This run uses the ASAP7 PDK with modified .lib files. The gates' delay, capacitance and power values were changed, so the results differ from those of the original ASAP7. The other PDK files (.lef, .gds, wire RC) are unchanged.

## config.mk

```make
export PLATFORM = asap7
export DESIGN_NAME = shared_mem_arbiter
export DESIGN_NICKNAME = d
export VERILOG_FILES = /design/src/rtl/shared_mem_pkg.sv /design/src/rtl/pci_req_fifo.sv /design/src/rtl/shared_mem_arbiter.sv
export SDC_FILE = /design/constraint.sdc
export NUM_CORES = 1
export LEC_CHECK = 0
export BUFFER_PORTS_ARGS = -buffer_cell BUFx2_ASAP7_75t_R
export CAP_MARGIN = 10
export CORE_ASPECT_RATIO = 0.5
export CORE_UTILIZATION = 31
export CORNER = WC
export CTS_CLUSTER_SIZE = 16
export DETAILED_ROUTE_END_ITERATION = 16
export GPL_TIMING_DRIVEN = 1
export REMOVE_ABC_BUFFERS = 1
export SLEW_MARGIN = 25
export SYNTH_ARGS = -nofsm -noshare
export SYNTH_HDL_FRONTEND = slang
export SYNTH_HIERARCHICAL = 1
export SYNTH_MINIMUM_KEEP_SIZE = 0
export SYNTH_SLANG_ARGS = --single-unit
export WC_NLDM_LIB_FILES = /design/modified/asap7sc7p5t_AO_RVT_SS_nldm_211120.lib /design/modified/asap7sc7p5t_INVBUF_RVT_SS_nldm_220122.lib /design/modified/asap7sc7p5t_OA_RVT_SS_nldm_211120.lib /design/modified/asap7sc7p5t_SIMPLE_RVT_SS_nldm_211120.lib /design/modified/asap7sc7p5t_SEQ_RVT_SS_nldm_220123.lib
```

## constraint.sdc

```tcl
# times in ps, capacitances in fF
create_clock -name clk -period 1710 [get_ports clk]
set_input_delay 342 -clock clk [delete_from_list [all_inputs] [get_ports clk]]
set_output_delay 342 -clock clk [all_outputs]
set_load 10 [all_outputs]
```

## src/rtl/shared_mem_pkg.sv

```systemverilog
// Shared types and constants for the host/FPGA shared-memory arbiter.
package shared_mem_pkg;

    localparam int ADDR_W = 21;
    localparam int DATA_W = 32;

    localparam logic [ADDR_W-1:0] FLAG_ADDR = 21'h07FFFE;

    // Handshake codes exchanged through the flag register
    localparam logic [DATA_W-1:0] FLAG_START = 32'h0001_0000;
    localparam logic [DATA_W-1:0] FLAG_ACK   = 32'h0000_0002;
    localparam logic [DATA_W-1:0] FLAG_DONE  = 32'h0000_0004;

    typedef enum logic {
        RD = 1'b0,
        WR = 1'b1
    } mem_op_e;

    typedef struct packed {
        mem_op_e             op;
        logic [ADDR_W-1:0]   addr;
        logic [DATA_W-1:0]   data;
    } mem_req_t;

    // Who is waiting on the read data returning next cycle
    typedef enum logic [1:0] {
        NONE = 2'd0,
        FPGA = 2'd1,
        HOST = 2'd2
    } rd_tag_e;

endpackage

```

## src/rtl/pci_req_fifo.sv

```systemverilog
// In-order request FIFO for posted host accesses; DEPTH must be a power of 2.
module pci_req_fifo
    import shared_mem_pkg::*;
#(
    parameter  int DEPTH = 4,
    localparam int PTR_W = $clog2(DEPTH),
    localparam int CNT_W = PTR_W + 1
) (
    input  logic             clk,
    input  logic             rst_n,
    input  logic             push,
    input  mem_req_t         wr_req,
    input  logic             pop,
    output mem_req_t         head,
    output logic             full,
    output logic             empty,
    output logic [CNT_W-1:0] count
);

    mem_req_t         mem_q [DEPTH];
    logic [PTR_W-1:0] wr_ptr_q, wr_ptr_d;
    logic [PTR_W-1:0] rd_ptr_q, rd_ptr_d;
    logic [CNT_W-1:0] count_q, count_d;
    logic             push_ok;
    logic             pop_ok;

    assign full  = (count_q == CNT_W'(DEPTH));
    assign empty = (count_q == '0);
    assign count = count_q;
    assign head  = mem_q[rd_ptr_q];

    // Pointer and occupancy next-state; a push at full is refused even if a pop happens
    always_comb begin
        push_ok  = push && !full;
        pop_ok   = pop && !empty;
        wr_ptr_d = wr_ptr_q;
        rd_ptr_d = rd_ptr_q;
        count_d  = count_q;
        if (push_ok) begin
            wr_ptr_d = wr_ptr_q + 1'b1;
        end
        if (pop_ok) begin
            rd_ptr_d = rd_ptr_q + 1'b1;
        end
        case ({push_ok, pop_ok})
            2'b10:   count_d = count_q + 1'b1;
            2'b01:   count_d = count_q - 1'b1;
            default: count_d = count_q;
        endcase
    end

    // Pointer and count registers
    always_ff @(posedge clk) begin
        if (!rst_n) begin
            wr_ptr_q <= '0;
            rd_ptr_q <= '0;
            count_q  <= '0;
        end else begin
            wr_ptr_q <= wr_ptr_d;
            rd_ptr_q <= rd_ptr_d;
            count_q  <= count_d;
        end
    end

    // Entry storage; contents are don't-care while the slot is unoccupied
    always_ff @(posedge clk) begin
        if (push_ok) begin
            mem_q[wr_ptr_q] <= wr_req;
        end
    end

endmodule

```

## src/rtl/shared_mem_arbiter.sv

```systemverilog
// Single-port arbiter for the shared SRAM and handshake flag register.
// FPGA requests win the port unless the host FIFO is full, in which case the
// FIFO head drains and the FPGA request waits one cycle in a skid register.
module shared_mem_arbiter
    import shared_mem_pkg::*;
#(
    parameter int                PCI_FIFO_DEPTH = 4,
    parameter logic [ADDR_W-1:0] FLAG_ADDR      = shared_mem_pkg::FLAG_ADDR
) (
    input  logic              clk,
    input  logic              rst_n,
    // host side
    input  logic              pci_wr_en,
    input  logic              pci_rd_en,
    input  logic [ADDR_W-1:0] pci_req_addr,
    input  logic [DATA_W-1:0] pci_input_data,
    output logic              pci_full,
    output logic [DATA_W-1:0] pci_rd_data,
    output logic              pci_rd_valid,
    output logic              pci_overflow,
    // user_interface side
    input  logic              rd_req,
    input  logic              FPGA_wr_en,
    input  logic [ADDR_W-1:0] req_addr,
    input  logic [DATA_W-1:0] write_data,
    input  logic              flag_we,
    input  logic [DATA_W-1:0] out_flag,
    output logic [DATA_W-1:0] rd_data,
    output logic              rd_ready,
    output logic [DATA_W-1:0] in_flag,
    output logic              flag_collision,
    // SRAM port
    output logic [ADDR_W-1:0] mem_addr,
    output logic [DATA_W-1:0] mem_wdata,
    output logic              mem_we,
    output logic              mem_re,
    input  logic [DATA_W-1:0] mem_rdata
);

    localparam int CNT_W = $clog2(PCI_FIFO_DEPTH) + 1;

    mem_req_t          host_req;
    mem_req_t          fpga_req;
    mem_req_t          fifo_head;
    mem_req_t          grant_req;
    mem_req_t          skid_q, skid_d;
    logic              skid_valid_q, skid_valid_d;
    logic              fifo_push, fifo_pop, fifo_full, fifo_empty;
    logic [CNT_W-1:0]  fifo_count;
    logic              host_valid, fpga_valid;
    logic              grant_valid, grant_host, grant_flag;
    logic [DATA_W-1:0] flag_q, flag_d;
    logic [DATA_W-1:0] flag_snap_q;
    logic              flag_rd_q, flag_rd_d;
    rd_tag_e           tag_q, tag_d;
    logic              overflow_q, overflow_d;
    logic              collision_q, collision_d;
    logic [ADDR_W-1:0] mem_addr_q;
    logic [DATA_W-1:0] mem_wdata_q;

    // Nothing is accepted while reset is held, so no access escapes during reset
    always_comb begin
        host_valid = rst_n && (pci_wr_en || pci_rd_en);
        fpga_valid = rst_n && (rd_req || FPGA_wr_en);
        host_req   = '{op: (pci_wr_en ? WR : RD), addr: pci_req_addr, data: pci_input_data};
        fpga_req   = '{op: (FPGA_wr_en ? WR : RD), addr: req_addr, data: write_data};
        fifo_push  = host_valid && !pci_full;
    end

    pci_req_fifo #(
        .DEPTH (PCI_FIFO_DEPTH)
    ) u_fifo (
        .clk    (clk),
        .rst_n  (rst_n),
        .push   (fifo_push),
        .wr_req (host_req),
        .pop    (fifo_pop),
        .head   (fifo_head),
        .full   (fifo_full),
        .empty  (fifo_empty),
        .count  (fifo_count)
    );

    assign pci_full = (fifo_count == CNT_W'(PCI_FIFO_DEPTH));

    // Grant: skid entry, then new FPGA request (unless FIFO full), then FIFO head
    always_comb begin
        grant_valid  = 1'b0;
        grant_host   = 1'b0;
        grant_req    = fpga_req;
        fifo_pop     = 1'b0;
        skid_valid_d = 1'b0;
        skid_d       = skid_q;
        if (!rst_n) begin
            grant_valid = 1'b0;
        end else if (skid_valid_q) begin
            grant_valid = 1'b1;
            grant_req   = skid_q;
            if (fpga_valid) begin
                skid_valid_d = 1'b1;
                skid_d       = fpga_req;
            end
        end else if (fpga_valid && !fifo_full) begin
            grant_valid = 1'b1;
        end else begin
            if (!fifo_empty) begin
                grant_valid = 1'b1;
                grant_host  = 1'b1;
                grant_req   = fifo_head;
                fifo_pop    = 1'b1;
            end
            if (fpga_valid) begin
                skid_valid_d = 1'b1;
                skid_d       = fpga_req;
            end
        end
    end

    // SRAM drive: flag-address accesses stay off the SRAM; idle port holds addr/data
    always_comb begin
        grant_flag = grant_valid && (grant_req.addr == FLAG_ADDR);
        mem_we     = grant_valid && !grant_flag && (grant_req.op == WR);
        mem_re     = grant_valid && !grant_flag && (grant_req.op == RD);
        mem_addr   = (mem_we || mem_re) ? grant_req.addr : mem_addr_q;
        mem_wdata  = mem_we ? grant_req.data : mem_wdata_q;
    end

    // Flag updates, read tagging and sticky error bits
    always_comb begin
        flag_d      = flag_q;
        collision_d = collision_q;
        if (grant_flag && (grant_req.op == WR)) begin
            flag_d = grant_req.data;
        end
        if (flag_we && rst_n) begin
            flag_d = out_flag;
            if (grant_flag && grant_host && (grant_req.op == WR)) begin
                collision_d = 1'b1;
            end
        end
        tag_d     = NONE;
        flag_rd_d = 1'b0;
        if (grant_valid && (grant_req.op == RD)) begin
            tag_d     = grant_host ? HOST : FPGA;
            flag_rd_d = grant_flag;
        end
        overflow_d = overflow_q || (host_valid && pci_full);
    end

    // State registers
    always_ff @(posedge clk) begin
        if (!rst_n) begin
            skid_valid_q <= 1'b0;
            skid_q       <= '0;
            flag_q       <= '0;
            flag_snap_q  <= '0;
            flag_rd_q    <= 1'b0;
            tag_q        <= NONE;
            overflow_q   <= 1'b0;
            collision_q  <= 1'b0;
            mem_addr_q   <= '0;
            mem_wdata_q  <= '0;
        end else begin
            skid_valid_q <= skid_valid_d;
            skid_q       <= skid_d;
            flag_q       <= flag_d;
            flag_snap_q  <= flag_q;
            flag_rd_q    <= flag_rd_d;
            tag_q        <= tag_d;
            overflow_q   <= overflow_d;
            collision_q  <= collision_d;
            mem_addr_q   <= mem_addr;
            mem_wdata_q  <= mem_wdata;
        end
    end

    // Read return; gating with rst_n drops a read that was in flight when reset hit
    always_comb begin
        rd_ready       = rst_n && (tag_q == FPGA);
        pci_rd_valid   = rst_n && (tag_q == HOST);
        rd_data        = flag_rd_q ? flag_snap_q : mem_rdata;
        pci_rd_data    = flag_rd_q ? flag_snap_q : mem_rdata;
        in_flag        = flag_q;
        pci_overflow   = overflow_q;
        flag_collision = collision_q;
    end

    // user_interface must never pulse read and write together (write is served)
    assert property (@(posedge clk) disable iff (!rst_n) !(rd_req && FPGA_wr_en));

endmodule
```

## asap7_excerpts/config.mk

```make
# Excerpt of asap7/config.mk
# The design's config.mk overrides what is set with ?=.
export DONT_USE_CELLS          = *x1p*_ASAP7* *xp*_ASAP7*
export DONT_USE_CELLS          += SDF* ICG*
export IO_PLACER_H             ?= M4
export IO_PLACER_V             ?= M5
export PLACE_DENSITY ?= 0.60
export MIN_ROUTING_LAYER       ?= M2
export MIN_CLK_ROUTING_LAYER   ?= M4
export MAX_ROUTING_LAYER       ?= M7
```

## asap7_excerpts/tech.lef

```lef
# Excerpt of asap7/lef/asap7_tech_1x_201209.lef
LAYER M1
  TYPE ROUTING ;
  DIRECTION VERTICAL ;
  PITCH 0.036 ;
  WIDTH 0.018 ;
END M1
LAYER M2
  TYPE ROUTING ;
  DIRECTION HORIZONTAL ;
  WIDTH 0.018 ;
  PITCH 0.045 0.036 ;
END M2
LAYER M3
  TYPE ROUTING ;
  DIRECTION VERTICAL ;
  PITCH 0.036 ;
  WIDTH 0.018 ;
END M3
LAYER M4
  TYPE ROUTING ;
  DIRECTION HORIZONTAL ;
  PITCH 0.048 ;
  WIDTH 0.024 ;
END M4
LAYER M5
  TYPE ROUTING ;
  DIRECTION VERTICAL ;
  PITCH 0.048 ;
  WIDTH 0.024 ;
END M5
LAYER M6
  TYPE ROUTING ;
  DIRECTION HORIZONTAL ;
  PITCH 0.064 ;
  WIDTH 0.032 ;
END M6
LAYER M7
  TYPE ROUTING ;
  DIRECTION VERTICAL ;
  PITCH 0.064 ;
  WIDTH 0.032 ;
  TYPE ROUTING ;
  DIRECTION VERTICAL ;
END M7
# Excerpt of asap7/lef/asap7sc7p5t_28_R_1x_220121a.lef
SITE asap7sc7p5t
  CLASS CORE ;
  SIZE 0.054 BY 0.270 ;
END asap7sc7p5t
```

## asap7_excerpts/setRC.tcl

```tcl
# Excerpt of asap7/setRC.tcl
# kohm/um and fF/um, for estimates until the routed wires are extracted.
set_layer_rc -layer M2 -resistance 4.62311E-02 -capacitance 1.84542E-01
set_layer_rc -layer M3 -resistance 3.63251E-02 -capacitance 1.53955E-01
set_layer_rc -layer M4 -resistance 2.03083E-02 -capacitance 1.89434E-01
set_layer_rc -layer M5 -resistance 1.93005E-02 -capacitance 1.71593E-01
set_layer_rc -layer M6 -resistance 1.18619E-02 -capacitance 1.76146E-01
set_layer_rc -layer M7 -resistance 1.25311E-02 -capacitance 1.47030E-01
set_wire_rc -signal -resistance 3.23151E-02 -capacitance 1.73323E-01
set_wire_rc -clock -resistance 5.13971E-02 -capacitance 1.44549E-01
```

## asap7_excerpts/modified/cells.lib

```liberty
/* Modified .lib (not the original ASAP7 values) */
/* Excerpt of the modified library that the flow read. It holds, for a selection of cell families,
   the type with the most instances after synthesis of the first run. It also covers part of the
   worst setup path after layout of the first run. Delay tables are given for some arcs of that
   path, cut to the rows and columns near its slews and loads. Of an arc's conditions, only those
   that set its delay on the path are kept. Further tables are examples, with their first few index
   points only. Units and nominal conditions, the same in each file, are given once. Everything else
   is left out. */
/* /design/modified/asap7sc7p5t_AO_RVT_SS_nldm_211120.lib (modified) */
library (asap7sc7p5t_AO_RVT_SS_nldm_211120) {
  delay_model : table_lookup;
  capacitive_load_unit (1,ff);
  leakage_power_unit : "1pW";
  time_unit : "1ps";
  voltage_unit : "1V";
  input_threshold_pct_fall : 50;
  input_threshold_pct_rise : 50;
  nom_voltage : 0.63;
  output_threshold_pct_fall : 50;
  output_threshold_pct_rise : 50;
  slew_lower_threshold_pct_fall : 10;
  slew_lower_threshold_pct_rise : 10;
  slew_upper_threshold_pct_fall : 90;
  slew_upper_threshold_pct_rise : 90;
  lu_table_template (delay_template_7x7_x1) {
    variable_1 : input_net_transition;
    variable_2 : total_output_net_capacitance;
  }
  power_lut_template (power_template_7x7_x1) {
    variable_1 : input_transition_time;
    variable_2 : total_output_net_capacitance;
  }
  cell (AO21x1_ASAP7_75t_R) {
    area : 0.08748;
    leakage_power () {
      value : 1180.72;
    }
    pin (Y) {
      direction : output;
      function : "(A1 * A2) + (B)";
      timing () {
        related_pin : "B";
        timing_sense : positive_unate;
        timing_type : combinational;
        when : "(!A1 * A2)";
        cell_rise (delay_template_7x7_x1) {
          index_1 ("10, 20, 40");
          index_2 ("0.72, 1.44, 2.88");
          values ( \
            "14.1779, 17.4301, 23.6524", \
            "16.5024, 19.7517, 25.9968", \
            "20.2467, 23.5421, 29.7944" \
          );
        }
      }
      internal_power () {
        related_pin : "B";
        when : "(!A1 * !A2)";
        rise_power (power_template_7x7_x1) {
          index_1 ("5, 10, 20");
          index_2 ("0.72, 1.44, 2.88");
          values ( \
            "0.0644026, 0.0665153, 0.0681299", \
            "0.062537, 0.0647315, 0.0664987", \
            "0.0591071, 0.0610487, 0.0632473" \
          );
        }
      }
    }
    pin (A1) {
      direction : input;
      capacitance : 0.565957;
    }
    pin (A2) {
      direction : input;
      capacitance : 0.581077;
    }
    pin (B) {
      direction : input;
      capacitance : 0.582055;
    }
  }
}
/* /design/modified/asap7sc7p5t_INVBUF_RVT_SS_nldm_220122.lib (modified) */
library (asap7sc7p5t_INVBUF_RVT_SS_nldm_211120) {
  lu_table_template (delay_template_7x7_x1) {
    variable_1 : input_net_transition;
    variable_2 : total_output_net_capacitance;
  }
  cell (BUFx2_ASAP7_75t_R) {
    area : 0.0729;
    leakage_power () {
      value : 2055.63;
    }
    pin (Y) {
      direction : output;
      function : "A";
    }
    pin (A) {
      direction : input;
      capacitance : 0.541955;
    }
  }
  cell (BUFx3_ASAP7_75t_R) {
    area : 0.08748;
    pin (Y) {
      direction : output;
      function : "A";
      timing () {
        related_pin : "A";
        timing_sense : positive_unate;
        timing_type : combinational;
        cell_fall (delay_template_7x7_x1) {
          index_1 ("20, 40, 80, 160");
          index_2 ("23.04, 46.08, 92.16");
          values ( \
            "81.0222, 125.466, 214.054", \
            "89.1252, 133.564, 222.137", \
            "102.809, 146.832, 235.351", \
            "121.052, 165.4, 253.225" \
          );
        }
      }
    }
    pin (A) {
      direction : input;
      capacitance : 0.628846;
    }
  }
  cell (INVx1_ASAP7_75t_R) {
    area : 0.04374;
    leakage_power () {
      value : 480.867;
    }
    pin (Y) {
      direction : output;
      function : "!A";
      timing () {
        related_pin : "A";
        timing_sense : negative_unate;
        timing_type : combinational;
        cell_rise (delay_template_7x7_x1) {
          index_1 ("5, 10");
          index_2 ("0.72, 1.44");
          values ( \
            "9.33987, 13.7459", \
            "11.0032, 15.4396" \
          );
        }
      }
    }
    pin (A) {
      direction : input;
      capacitance : 0.526677;
    }
  }
}
/* /design/modified/asap7sc7p5t_OA_RVT_SS_nldm_211120.lib (modified) */
library (asap7sc7p5t_OA_RVT_SS_nldm_211120) {
  lu_table_template (delay_template_7x7_x1) {
    variable_1 : input_net_transition;
    variable_2 : total_output_net_capacitance;
  }
  cell (OA211x2_ASAP7_75t_R) {
    area : 0.11664;
    pin (Y) {
      direction : output;
      function : "(A1 * B * C) + (A2 * B * C)";
      timing () {
        related_pin : "B";
        timing_sense : positive_unate;
        timing_type : combinational;
        when : "(A1 * A2 * C)";
        cell_fall (delay_template_7x7_x1) {
          index_1 ("20, 40, 80");
          index_2 ("1.44, 2.88");
          values ( \
            "54.6929, 60.6045", \
            "61.3661, 67.2737", \
            "75.8073, 81.5588" \
          );
        }
      }
    }
    pin (A1) {
      direction : input;
      capacitance : 0.447993;
    }
    pin (A2) {
      direction : input;
      capacitance : 0.476589;
    }
    pin (B) {
      direction : input;
      capacitance : 0.361293;
    }
    pin (C) {
      direction : input;
      capacitance : 0.371404;
    }
  }
  cell (OA21x2_ASAP7_75t_R) {
    area : 0.10206;
    leakage_power () {
      value : 2969.86;
    }
    pin (Y) {
      direction : output;
      function : "(A1 * B) + (A2 * B)";
    }
    pin (A1) {
      direction : input;
      capacitance : 0.507875;
    }
    pin (A2) {
      direction : input;
      capacitance : 0.537495;
    }
    pin (B) {
      direction : input;
      capacitance : 0.526292;
    }
  }
}
/* /design/modified/asap7sc7p5t_SIMPLE_RVT_SS_nldm_211120.lib (modified) */
library (asap7sc7p5t_SIMPLE_RVT_SS_nldm_211120) {
  lu_table_template (delay_template_7x7_x1) {
    variable_1 : input_net_transition;
    variable_2 : total_output_net_capacitance;
  }
  power_lut_template (power_template_7x7_x1) {
    variable_1 : input_transition_time;
    variable_2 : total_output_net_capacitance;
  }
  cell (AND3x1_ASAP7_75t_R) {
    area : 0.08748;
    leakage_power () {
      value : 1749.05;
    }
    pin (Y) {
      direction : output;
      function : "(A * B * C)";
      timing () {
        related_pin : "A";
        timing_sense : positive_unate;
        timing_type : combinational;
        cell_rise (delay_template_7x7_x1) {
          index_1 ("5, 10, 20");
          index_2 ("0.72, 1.44");
          values ( \
            "25.2431, 29.8352", \
            "26.196, 30.761", \
            "28.3801, 32.9586" \
          );
        }
      }
    }
    pin (A) {
      direction : input;
      capacitance : 0.515748;
    }
    pin (B) {
      direction : input;
      capacitance : 0.480465;
    }
    pin (C) {
      direction : input;
      capacitance : 0.479722;
    }
  }
  cell (NAND2x1_ASAP7_75t_R) {
    area : 0.08748;
    leakage_power () {
      value : 683.333;
    }
    pin (Y) {
      direction : output;
      function : "(!A) + (!B)";
      timing () {
        related_pin : "A";
        timing_sense : negative_unate;
        timing_type : combinational;
        cell_rise (delay_template_7x7_x1) {
          index_1 ("10, 20, 40, 80");
          index_2 ("0.72, 1.44");
          values ( \
            "11.5605, 14.8918", \
            "14.0223, 17.3334", \
            "18.6626, 22.4546", \
            "25.1982, 30.3737" \
          );
        }
      }
    }
    pin (A) {
      direction : input;
      capacitance : 1.21162;
    }
    pin (B) {
      direction : input;
      capacitance : 1.21102;
    }
  }
  cell (NOR2x1_ASAP7_75t_R) {
    area : 0.08748;
    leakage_power () {
      value : 892.67;
    }
    pin (Y) {
      direction : output;
      function : "(!A * !B)";
      timing () {
        related_pin : "B";
        timing_sense : negative_unate;
        timing_type : combinational;
        cell_fall (delay_template_7x7_x1) {
          index_1 ("10, 20");
          index_2 ("0.72, 1.44");
          values ( \
            "7.70933, 10.1358", \
            "10.0485, 12.5327" \
          );
        }
      }
      internal_power () {
        related_pin : "B";
        rise_power (power_template_7x7_x1) {
          index_1 ("5, 10, 20");
          index_2 ("0.72, 1.44, 2.88");
          values ( \
            "0.150413, 0.152602, 0.153804", \
            "0.14638, 0.149006, 0.151203", \
            "0.143127, 0.145263, 0.148542" \
          );
        }
      }
    }
    pin (A) {
      direction : input;
      capacitance : 1.03423;
    }
    pin (B) {
      direction : input;
      capacitance : 1.05122;
    }
  }
  cell (OR2x2_ASAP7_75t_R) {
    area : 0.08748;
    leakage_power () {
      value : 1818.61;
    }
    pin (Y) {
      direction : output;
      function : "(A) + (B)";
    }
    pin (A) {
      direction : input;
      capacitance : 0.586562;
    }
    pin (B) {
      direction : input;
      capacitance : 0.603658;
    }
  }
  cell (OR5x1_ASAP7_75t_R) {
    area : 0.11664;
    pin (Y) {
      direction : output;
      function : "(A) + (B) + (C) + (D) + (E)";
      timing () {
        related_pin : "B";
        timing_sense : positive_unate;
        timing_type : combinational;
        cell_fall (delay_template_7x7_x1) {
          index_1 ("10, 20, 40");
          index_2 ("1.44, 2.88, 5.76");
          values ( \
            "79.2253, 91.6781, 111.68", \
            "81.2029, 93.6091, 113.703", \
            "85.2876, 97.6767, 117.742" \
          );
        }
      }
    }
    pin (A) {
      direction : input;
      capacitance : 0.598992;
    }
    pin (B) {
      direction : input;
      capacitance : 0.539076;
    }
    pin (C) {
      direction : input;
      capacitance : 0.537161;
    }
    pin (D) {
      direction : input;
      capacitance : 0.538748;
    }
    pin (E) {
      direction : input;
      capacitance : 0.584871;
    }
  }
  cell (XNOR2x2_ASAP7_75t_R) {
    area : 0.16038;
    leakage_power () {
      value : 2099.17;
    }
    pin (Y) {
      direction : output;
      function : "(A * B) + (!A * !B)";
      timing () {
        related_pin : "A";
        timing_sense : positive_unate;
        timing_type : combinational;
        when : "B";
        cell_rise (delay_template_7x7_x1) {
          index_1 ("5, 10");
          index_2 ("1.44, 2.88");
          values ( \
            "29.6478, 35.1193", \
            "30.8782, 36.3517" \
          );
        }
      }
    }
    pin (A) {
      direction : input;
      capacitance : 1.16383;
    }
    pin (B) {
      direction : input;
      capacitance : 1.10784;
    }
  }
}
/* /design/modified/asap7sc7p5t_SEQ_RVT_SS_nldm_220123.lib (modified) */
library (asap7sc7p5t_SEQ_RVT_SS_nldm_220123) {
  lu_table_template (delay_template_7x7) {
    variable_1 : input_net_transition;
    variable_2 : total_output_net_capacitance;
  }
  power_lut_template (passive_power_template_7x1) {
    variable_1 : input_transition_time;
  }
  cell (DFFHQNx1_ASAP7_75t_R) {
    area : 0.2916;
    leakage_power () {
      value : 3116.76;
    }
    pin (QN) {
      direction : output;
      function : "IQN";
    }
    pin (CLK) {
      direction : input;
      capacitance : 0.477903;
      internal_power () {
        when : "(!D * !QN)";
        fall_power (passive_power_template_7x1) {
          index_1 ("5, 10");
          values ( \
            "0.347503, 0.345883" \
          );
        }
      }
    }
    pin (D) {
      direction : input;
      capacitance : 0.561457;
    }
    ff (IQN,IQNN) {
      clocked_on : "CLK";
      next_state : "!D";
    }
  }
  cell (DFFHQNx3_ASAP7_75t_R) {
    area : 0.32076;
    pin (QN) {
      direction : output;
      function : "IQN";
      timing () {
        related_pin : "CLK";
        timing_sense : non_unate;
        timing_type : rising_edge;
        cell_fall (delay_template_7x7) {
          index_1 ("20, 40");
          index_2 ("5.76, 11.52, 23.04");
          values ( \
            "133.484, 152.944, 181.363", \
            "140.769, 160.225, 188.652" \
          );
        }
      }
    }
    pin (CLK) {
      direction : input;
      capacitance : 0.478797;
    }
    pin (D) {
      direction : input;
      capacitance : 0.561793;
    }
    ff (IQN,IQNN) {
      clocked_on : "CLK";
      next_state : "!D";
    }
  }
}
```

(results with the modified .lib)
-- Cells and area after synthesis of the first run, for the excerpt's cell types
- instances and area (cell type ; number ; total area (um2)):
    DFFHQNx1 ; 402 ; 117.223
    AO21x1 ; 376 ; 32.892
    INVx1 ; 289 ; 12.641
    NOR2x1 ; 219 ; 19.158
    AND3x1 ; 200 ; 17.496
    BUFx2 ; 179 ; 13.049
    NAND2x1 ; 155 ; 13.559
    OA21x2 ; 92 ; 9.390
    OA211x2 ; 86 ; 10.031
    BUFx3 ; 33 ; 2.887
    OR2x2 ; 28 ; 2.449
    XNOR2x2 ; 3 ; 0.481
    OR5x1 ; 3 ; 0.350
    other types (26) ; 378 ; 50.039
    all cells ; 2443 ; 301.646

-- Worst setup path after layout of the first run, arc by arc
With extracted wires. A load is pins plus wire; the timer also models wire resistance, so a delay can differ from the table's value at that load.
- path kind: register to output
- launch clock arrival: 148.2 ps
- arcs (cell type ; pins ; transitions ; wire delay to the input (ps) ; slew at the input (ps) ; load (fF) ; cell delay (ps)):
    DFFHQNx3 ; CLK to QN ; rise to fall ; 0.0 ; 25.4 ; 10.70 ; 150.7
    BUFx10 ; A to Y ; fall to fall ; 1.6 ; 91.9 ; 13.13 ; 77.8
    BUFx10 ; A to Y ; fall to fall ; 0.9 ; 34.6 ; 14.81 ; 58.7
    BUFx24 ; A to Y ; fall to fall ; 0.4 ; 32.9 ; 43.73 ; 62.9
    NAND2x1 ; B to Y ; fall to rise ; 13.1 ; 64.5 ; 0.49 ; 17.5
    OA211x2 ; B to Y ; rise to rise ; 0.0 ; 19.3 ; 0.63 ; 37.1
    AO21x1 ; B to Y ; rise to rise ; 0.0 ; 19.4 ; 1.18 ; 18.4
    NOR2x1 ; B to Y ; rise to fall ; 0.1 ; 18.3 ; 1.15 ; 11.1
    OA211x2 ; B to Y ; fall to fall ; 0.2 ; 38.4 ; 1.64 ; 61.6
    AO221x1 ; B1 to Y ; fall to fall ; 0.1 ; 24.8 ; 1.00 ; 31.8
    AO211x2 ; B to Y ; fall to fall ; 0.1 ; 16.6 ; 0.78 ; 23.9
    OR5x1 ; C to Y ; fall to fall ; 0.1 ; 10.0 ; 0.68 ; 75.4
    OR5x1 ; B to Y ; fall to fall ; 0.1 ; 27.9 ; 3.30 ; 98.0
    BUFx3 ; A to Y ; fall to fall ; 0.1 ; 60.1 ; 33.32 ; 110.5
    AO21x1 ; A1 to Y ; fall to fall ; 10.8 ; 156.1 ; 2.49 ; 47.0
    NAND2x1 ; A to Y ; fall to rise ; 0.2 ; 23.9 ; 0.76 ; 15.1
    BUFx2 ; A to Y ; rise to rise ; 0.1 ; 16.1 ; 10.86 ; 70.0
- data arrival time: 1145.8 ps
- required time: 1368.0 ps
- path slack: 222.2 ps

(results with the modified .lib)
==> results.yml, run 1 <==
run_status:
  run_status: "complete, no violations"
setup_path:
  worstPathMaxFanout: 45
  worst-endpoint-arrival_ps: 1146
  setup.worst_path.end_class: "primary output"
  critical_path.startpoint_type: "register"
  worstSetupPathType: "reg -> out"
  cp_data_required_time_ps: 1368
clocking:
  tritoncts: "built"
  cts_max_path_buffers: 3
  clock_latency_ps: 150
  cts_buffers: 29
  cts_htree_levels: 1
  clk_pin_slew_ps: 25
  tritoncts_num_sinks: 402
  cts-root-buf: "BUFx16f"
  total_of_cells_resized_after_clock_tree_synthesis: 0
  cts_setup_buffers: 0
  cts-hold-fix-buffers: 0
die:
  core-area_um2: 964
  boundaryPins: 333
  start_util_pct: 31.3
  std_cell_rows: 81
  overall_die_width_um: 46.1
  die_height_um: 24.1
  fp.dieArea_um2: 1110
drt:
  post-route-drc-count: 0
  route.detailed.wl_per_inst_um: 2.79
  drt_wl_total_um: 7950
  drt_first_pass_iters: 4
  viasPerCell: 7.66
  ant_nets: 0
  vias: 21800
  drc_marker_count_from_the_first_detailed_route_iteration: 513
grt:
  grt_pass1_vias: 19500
  globalRouteOverflowTotal: 0
  global_route_wire_length_before_repair_um: 11500
  grt_max_degree: 104
  globalRouteTotalUtil_pct: 8.23
synth:
  synth_seq_area_share_pct: 38.9
  synth_seq_cells: 402
  post_synth_num_cell_types: 39
  postSynth.asyncResetShare_pct: 0
  avgSynthCellArea_um2: 0.123
  post_synth_inst_count: 2443
  netlist.top_cell.by_area: "DFFHQNx1"
  synth_warnings: 33
  postSynth.topFlopCell: "DFFHQNx1"
  synth_top_cell_area_share_pct: 38.9
  ys_top_cells_by_area: "DFFHQNx1 (39%), AO21x1 (11%), NOR2x1 (6.4%)"
  post_synth_instance_area_um2: 302
layout:
  filler_cell_count: 4478
  multi_input_comb_area_um2: 151
  nets: 2798
  num_antenna_cells: 0
  flow.area_growth_from_synthesis_pct: 10.6
  drive_gt1_share_pct: 29.7
  final_cell_area_um2: 334
  layout_commonest_cell: "DFFHQNx1"
  instances_no_fill: 2847
  seq_area_um2: 117
  mostFrequentLayoutCells: "DFFHQNx1 (396), AO21x1 (376), BUFx2 (341), INVx1 (308), NOR2x1 (219)"
timing:
  finalCriticalPeriod_ps: 1488
  max-slew-margin-rel_pct: 28.2
  final.hold.worst_slack_ps: 78.2
  worst-slew-pin-transition_ps: 230
  final-setup-viol-count: 0
  postLayoutSetupSlackWorst_ps: 222
  achievable-frequency_mhz: 672
  timing_hold_violations_final: 0
  finalCritPeriodShare_pct: 87.0
  final_slew_violations: 0
  final.setup_skew_ps: 18.7
  grt_setup_unrepaired: "no"
place:
  post-dp-hpwl_um: 5690
  portBuffers: 332
  dpl-instance-area_um2: 315
  placed_cells_incl_taps: 2776
  final_weighted_congestion_in_routability_driven_placement: 0.573
  place_worst_setup_slack_ps: 263
pwr:
  leakagePower_nw: 3890
  post-layout-total-power_uw: 689
  power-per-cell-area_nw_per_um2: 2070
  max-vdd-ir-drop_uv: 1030
hold_path:
  hold_path.class: "reg -> reg"
flow_run:
  max_cap_viol_count: 0
## final cells by class
class / instances / area share (%)
well taps: 203 / 1.77
repair buffers: 385 / 9.65
inverters: 291 / 3.84
flip-flops and latches: 402 / 35.2
multi-input cells: 1512 / 45.3
clock buffers: 29 / 3.70
clock inverters: 25 / 0.586
## where the power goes
part / total [mW] / internal, mW / switching (mW)
Combinational: 0.191 / 0.0823 / 0.107
Sequential: 0.264 / 0.234 / 0.0290
Clock: 0.234 / 0.147 / 0.0873
## synth_stat cells (all sizes together), types with 28 or more instances
cell / count
AO21: 436
DFFHQN: 402
INV: 291
BUF: 238
NOR2: 219
AND3: 200
NAND2: 157
OA21: 92
OA211: 86
AND2: 69
AOI221: 43
OAI22: 34
OAI21: 31
AOI21: 30
OR2: 28
## logic make-up after synthesis
| group | Yosys count | synth area share [%] |
|---|---|---|
| AO/OA/AOI/OAI | 806 | 29.3 |
| AND/OR/NAND/NOR | 702 | 20.6 |
| buffers and inverters | 529 | 11.1 |
| flip-flops | 402 | 38.9 |
| XOR/XNOR | 4 | 0.213 |
## flip-flops by register name, indices dropped and copies added, names as in the netlist, named ones only
register	flops
flag_collision	1
mem_addr_q	21
skid_valid_q	1
u_fifo/wr_ptr_q	2
mem_wdata_q	32
skid_q	54
flag_rd_q	1
u_fifo/mem_q	216
u_fifo/count	3
pci_overflow	1
in_flag	32
flag_snap_q	32
u_fifo/rd_ptr_q	2
tag_q	2
## critical path: stages (launching register included)
cell and delay (ps):
DFFHQNx3 151, BUFx10 78, BUFx10 59, BUFx24 63, NAND2x1 17, OA211x2 37, AO21x1 18, NOR2x1 11
OA211x2 62, AO221x1 32, AO211x2 24, OR5x1 75, OR5x1 98, BUFx3 110, AO21x1 47, NAND2x1 15
BUFx2 70
## through the flow
stage / TNS, ps / utilization (%)
after detailed placement: 0 / 32.7
after floorplan: -92068 / -
after global placement: 0 / 32.6
after global routing: 0 / 34.6
after CTS: 0 / 34.2
final: 0 / 34.6
## routing by layer
layer / up-vias / global-route usage, % / routed length, um
M4: 412 / 1.75 / 561
M3: 1122 / 15.2 / 3450
M7: - / 0 / 0
M6: 0 / 0 / 0
M2: 11800 / 18.7 / 3100
M1: 8520 / - / -
M5: 0 / 5.07 / 832
## worst paths after layout
path | start | end | slack, ps | cells past startpoint
max reg2reg | register | in_flag[17]$_SDFFE_PN0P_ | 680 | 16
min | in_flag[5]$_SDFFE_PN0P_ | in_flag[5]$_SDFFE_PN0P_ | 78 | 1
max | register | mem_wdata[16] | 222 | 16
min reg2reg | in_flag[5]$_SDFFE_PN0P_ | in_flag[5]$_SDFFE_PN0P_ | 78 | 1
Power figures use the tool's default switching activity.
==> run 2: changes to the inputs <==
- CORE_MARGIN: not set -> 2.5
- clock period: 1710 -> 1410 ps (I/O delays scaled with it)
(results with the modified .lib)
==> results.yml, run 2 (synthesis results as in run 1) <==
layout:
  largest_reg_flops: 216
  largestRegisters: "u_fifo/mem_q: 216 flops, skid_q: 54 flops"
  nets: 2802
  register_with_the_most_flip_flops: "u_fifo/mem_q"
  multi_input_comb_area_um2: 151
  layout_commonest_cell: "DFFHQNx1"
  flow.area_growth_from_synthesis_pct: 10.5
  num_antenna_cells: 0
  final_cell_area_um2: 333
  drive_gt1_share_pct: 29.8
  seq_area_um2: 117
  instances_no_fill: 2849
  filler_cell_count: 4374
  mostFrequentLayoutCells: "DFFHQNx1 (396), AO21x1 (376), BUFx2 (344), INVx1 (308), NOR2x1 (219)"
clocking:
  cts-root-buf: "BUFx16f"
  clock_latency_ps: 150
  tritoncts_num_sinks: 402
  cts_buffers: 29
  tritoncts: "built"
  clk_pin_slew_ps: 25
  cts_htree_levels: 1
  cts_max_path_buffers: 3
place:
  post-dp-hpwl_um: 6200
  portBuffers: 332
  placed_cells_incl_taps: 2783
  final_weighted_congestion_in_routability_driven_placement: 0.587
  dpl-instance-area_um2: 316
timing:
  final_slew_violations: 0
  grt_setup_unrepaired: "no"
  worst-slew-pin-transition_ps: 233
  achievable-frequency_mhz: 728
  finalCriticalPeriod_ps: 1374
  max-slew-margin-rel_pct: 27.1
  timing_hold_violations_final: 0
  final.setup_skew_ps: 17.6
  final.hold.worst_slack_ps: 78.5
  final-setup-viol-count: 0
  finalCritPeriodShare_pct: 97.4
run_status:
  run_status: "complete, no violations"
drt:
  m3RoutedLength_um: 3540
  drt_first_pass_iters: 4
  route.detailed.wl_per_inst_um: 2.98
  detailroute.wirelength.m4_um: 625
  drt-m2-wl_um: 3220
  post-route-drc-count: 0
  vias: 22100
  drc_marker_count_from_the_first_detailed_route_iteration: 468
  viasPerCell: 7.75
  drt_wl_total_um: 8480
  ant_nets: 0
hold_path:
  hold_path.class: "reg -> reg"
pwr:
  max-vdd-ir-drop_uv: 1420
  power-per-cell-area_nw_per_um2: 2510
  power.share.clock_pct: 34.1
  power.share.switching_pct: 32.5
  p_seq_share_pct: 38.3
  combPwrFrac_pct: 27.7
  post-layout-total-power_uw: 836
  cellInternalPower_uw: 560
  leakagePower_nw: 3890
  power_switching_uw: 272
die:
  die_height_um: 27.1
  overall_die_width_um: 49.1
  start_util_pct: 31.7
  boundaryPins: 333
  fp.dieArea_um2: 1330
  core-area_um2: 952
  std_cell_rows: 80
grt:
  globalRouteTotalUtil_pct: 7.23
  grt_pass1_vias: 19300
  grt_max_degree: 89
  global_route_wire_length_before_repair_um: 12000
  globalRouteOverflowTotal: 0
setup_path:
  worstSetupPathType: "reg -> out"
  setup.worst_path.end_class: "primary output"
  worst-endpoint-arrival_ps: 1092
  cp_data_required_time_ps: 1128
  critical_path.startpoint_type: "register"
  worstPathMaxFanout: 45
flow_run:
  max_cap_viol_count: 0
-- run 2: per-stage QoR --
stage               worst slack [ps]  setup TNS (ps)  utilization (%)
floorplan                      -1248         -131968                -
global placement                 127               0             33.1
detailed placement               124               0             33.2
CTS                             13.1               0             34.7
global route                    7.47               0             35.0
finish                          36.1               0             35.0
-- run 2: repair_timing --
action | 4_1_cts | 5_1_grt
endpoints found under the setup margin | 0 | 44
setup buffers | 0 | 1
resized for setup | 0 | 1
hold buffers | 0 | 0
-- run 2: path summary, 6_finish.rpt --
kind / startpoint / to / slack [ps] / cells past startpoint
worst max-delay path: register / mem_wdata[18] / 36 / 14
worst min-delay path: in_flag[21]$_SDFFE_PN0P_ / in_flag[21]$_SDFFE_PN0P_ / 78 / 1
worst max register to register: register / in_flag[31]$_SDFFE_PN0P_ / 440 / 13
worst min register to register: in_flag[21]$_SDFFE_PN0P_ / in_flag[21]$_SDFFE_PN0P_ / 78 / 1
-- run 2: worst max-delay path: stages (launching register included) --
cell and delay [ps]:
DFFHQNx3 162, BUFx5 102, NAND2x1 18, OA211x2 37
AO21x1 20, NOR2x1 11, OA211x2 55, AO22x1 31
OR4x1 58, OR5x1 81, OR5x1 97, BUFx4 116
AO21x1 44, NAND2x1 14, BUFx2 70
-- run 2: per-layer routing --
metal / GRT usage [%] / vias up / part of all wire [%]
M1: - / 8528 / -
M2: 15.9 / 11900 / 38
M3: 12.7 / 1209 / 42
M4: 1.68 / 413 / 7.4
M5: 5.50 / 4 / 13
M6: 0 / 0 / 0
M7: 0 / - / 0
-- run 2: power groups by stage --
stage	sequential, mW	combinational, mW	clock [mW]
4_1_cts	0.320	0.230	0.287
5_1_grt	0.323	0.243	0.297
6_report	0.320	0.231	0.285
3_3_place_gp	0.327	0.227	0
2_1_floorplan	0.325	0.182	0
3_5_place_dp	0.327	0.229	0
-- run 2: cell type report --
| type | count | share of cell area (%) |
|---|---|---|
| multi-input combinational | 1512 | 45.3 |
| sequential | 402 | 35.2 |
| timing repair buffer | 389 | 9.62 |
| inverter | 291 | 3.84 |
| clock buffer | 29 | 3.70 |
| tap | 201 | 1.76 |
| clock inverter | 25 | 0.586 |
==> run 3: changes to the inputs <==
- RECOVER_POWER: not set -> 100
(results with the modified .lib)
==> results.yml, run 3 (synthesis results as in run 1) <==
timing:
  max-slew-margin-rel_pct: -34.7
  finalCriticalPeriod_ps: 1374
  timing_hold_violations_final: 0
  fin_setup_tns_ps: 0
  grt_setup_unrepaired: "no"
  final.setup_skew_ps: 18.3
  final.hold.worst_slack_ps: 78.8
  final_slew_violations: 91
  final-setup-viol-count: 0
  finalCritPeriodShare_pct: 97.5
  achievable-frequency_mhz: 728
  worst-slew-pin-transition_ps: 431
  postLayoutSetupSlackWorst_ps: 35.9
grt:
  globalRouteTotalUtil_pct: 7.23
  grt_pass1_vias: 19300
  m3_usage_pct: 12.7
  global_route_wire_length_before_repair_um: 12000
  busiest_layer: "M2"
  m2_usage_pct: 15.9
  groute.layer.m4.usage_pct: 1.68
  grt_max_degree: 89
  globalRouteOverflowTotal: 0
setup_path:
  setup.worst_path.end_class: "primary output"
  critical_path.startpoint_type: "register"
  worstPathMaxFanout: 45
  worstSetupPathType: "reg -> out"
  worst-endpoint-arrival_ps: 1092
  cp_data_required_time_ps: 1128
clocking:
  cts_max_path_buffers: 3
  cts-root-buf: "BUFx16f"
  cts-hold-fix-buffers: 0
  cts_buffers: 29
  tritoncts: "built"
  clk_pin_slew_ps: 25
  tritoncts_num_sinks: 402
  clock_latency_ps: 151
  cts_htree_levels: 1
drt:
  drt-m2-wl_um: 3220
  route.detailed.wl_per_inst_um: 2.98
  drt_wl_total_um: 8480
  detailroute.wirelength.m4_um: 616
  viasPerCell: 7.74
  post-route-drc-count: 0
  drc_marker_count_from_the_first_detailed_route_iteration: 457
  vias: 22100
  m3RoutedLength_um: 3550
  drt_first_pass_iters: 4
  ant_nets: 0
layout:
  largest_reg_flops: 216
  layout_commonest_cell: "DFFHQNx1"
  mostFrequentLayoutCells: "DFFHQNx1 (396), AO21x1 (376), BUFx2 (372), INVx1 (309), NOR2x1 (219)"
  flow.area_growth_from_synthesis_pct: 9.55
  largestRegisters: "u_fifo/mem_q: 216 flops, skid_q: 54 flops"
  drive_gt1_share_pct: 29.7
  register_with_the_most_flip_flops: "u_fifo/mem_q"
  filler_cell_count: 4414
  nets: 2802
  num_antenna_cells: 0
die:
  std_cell_rows: 80
  overall_die_width_um: 49.1
  core-area_um2: 952
  boundaryPins: 333
  die_height_um: 27.1
  fp.dieArea_um2: 1330
  start_util_pct: 31.7
run_status:
  run_status: "finished with violations"
  failed_checks: "max-slew violations"
pwr:
  leakagePower_nw: 3760
  max-vdd-ir-drop_uv: 1420
  power-per-cell-area_nw_per_um2: 2520
flow_run:
  max_cap_viol_count: 0
place:
  portBuffers: 332
  post-dp-hpwl_um: 6200
  place_worst_setup_slack_ps: 124
  final_weighted_congestion_in_routability_driven_placement: 0.587
hold_path:
  hold_path.class: "reg -> reg"
[run 3: cell count changes in the layout (fill, tap and decap cells not counted)]
cell / delta
BUFx5: -1
BUFx2: +28
INVx1: +1
BUFx10: -2
NAND2x1: +1
INVx2: -1
BUFx24: -1
BUFx16f: -2
BUFx3: -7
BUFx12f: -3
BUFx12: -2
BUFx6f: -10
NAND2x2: -1
[run 3: final timing paths]
kind	endpoint	from	cells after the start	slack, ps
worst max-delay path	mem_wdata[18]	register	14	36
worst max register to register	in_flag[31]$_SDFFE_PN0P_	register	13	379
worst min register to register	in_flag[21]$_SDFFE_PN0P_	in_flag[21]$_SDFFE_PN0P_	1	79
worst min-delay path	in_flag[21]$_SDFFE_PN0P_	in_flag[21]$_SDFFE_PN0P_	1	79
[run 3: per-layer routing]
layer	vias up	part of all wire (%)
M7	-	0
M6	0	0
M5	4	13
M4	413	7.3
M3	1208	42
M2	11900	38
M1	8528	-
[run 3: final cells by class]
class                   count  area (um^2)  share of cell area (%)
multi-input cells        1512          151                    45.7
well taps                 201         5.86                    1.77
clock inverters            25         1.95                   0.591
inverters                 291         12.8                    3.87
flip-flops and latches    402          117                    35.5
clock buffers              29         12.3                    3.73
repair buffers            389         29.2                    8.84
[run 3: metrics by stage]
| stage | std cells | utilization, % | power, mW | cell area, um^2 |
|---|---|---|---|---|
| 2_1_floorplan | 2205 | - | 0.507 | 281 |
| 3_3_place_gp | 2773 | 33.1 | 0.554 | 315 |
| 3_5_place_dp | 2783 | 33.2 | 0.556 | 316 |
| 4_1_cts | 2837 | 34.7 | 0.837 | 331 |
| 5_1_grt | 2849 | 34.7 | 0.861 | 330 |
| 6_report | 2849 | 34.7 | 0.834 | 330 |
[run 3: timing repair]
item	4_1_cts	5_1_grt
setup buffers	0	1
setup endpoints to repair	0	44
resized for setup	0	1
[run 3: critical path: stages (launching register included)]
cell,delay [ps]
DFFHQNx3,163
BUFx5,102
NAND2x1,18
OA211x2,37
AO21x1,20
NOR2x1,11
OA211x2,55
AO22x1,30
OR4x1,58
OR5x1,80
OR5x1,97
BUFx4,117
AO21x1,44
NAND2x1,14
BUFx2,70
[run 3: power by group]
group          internal [mW]  switching [mW]
Combinational         0.0980           0.129
Clock                  0.178           0.107
Sequential             0.283          0.0350
Total                  0.559           0.271
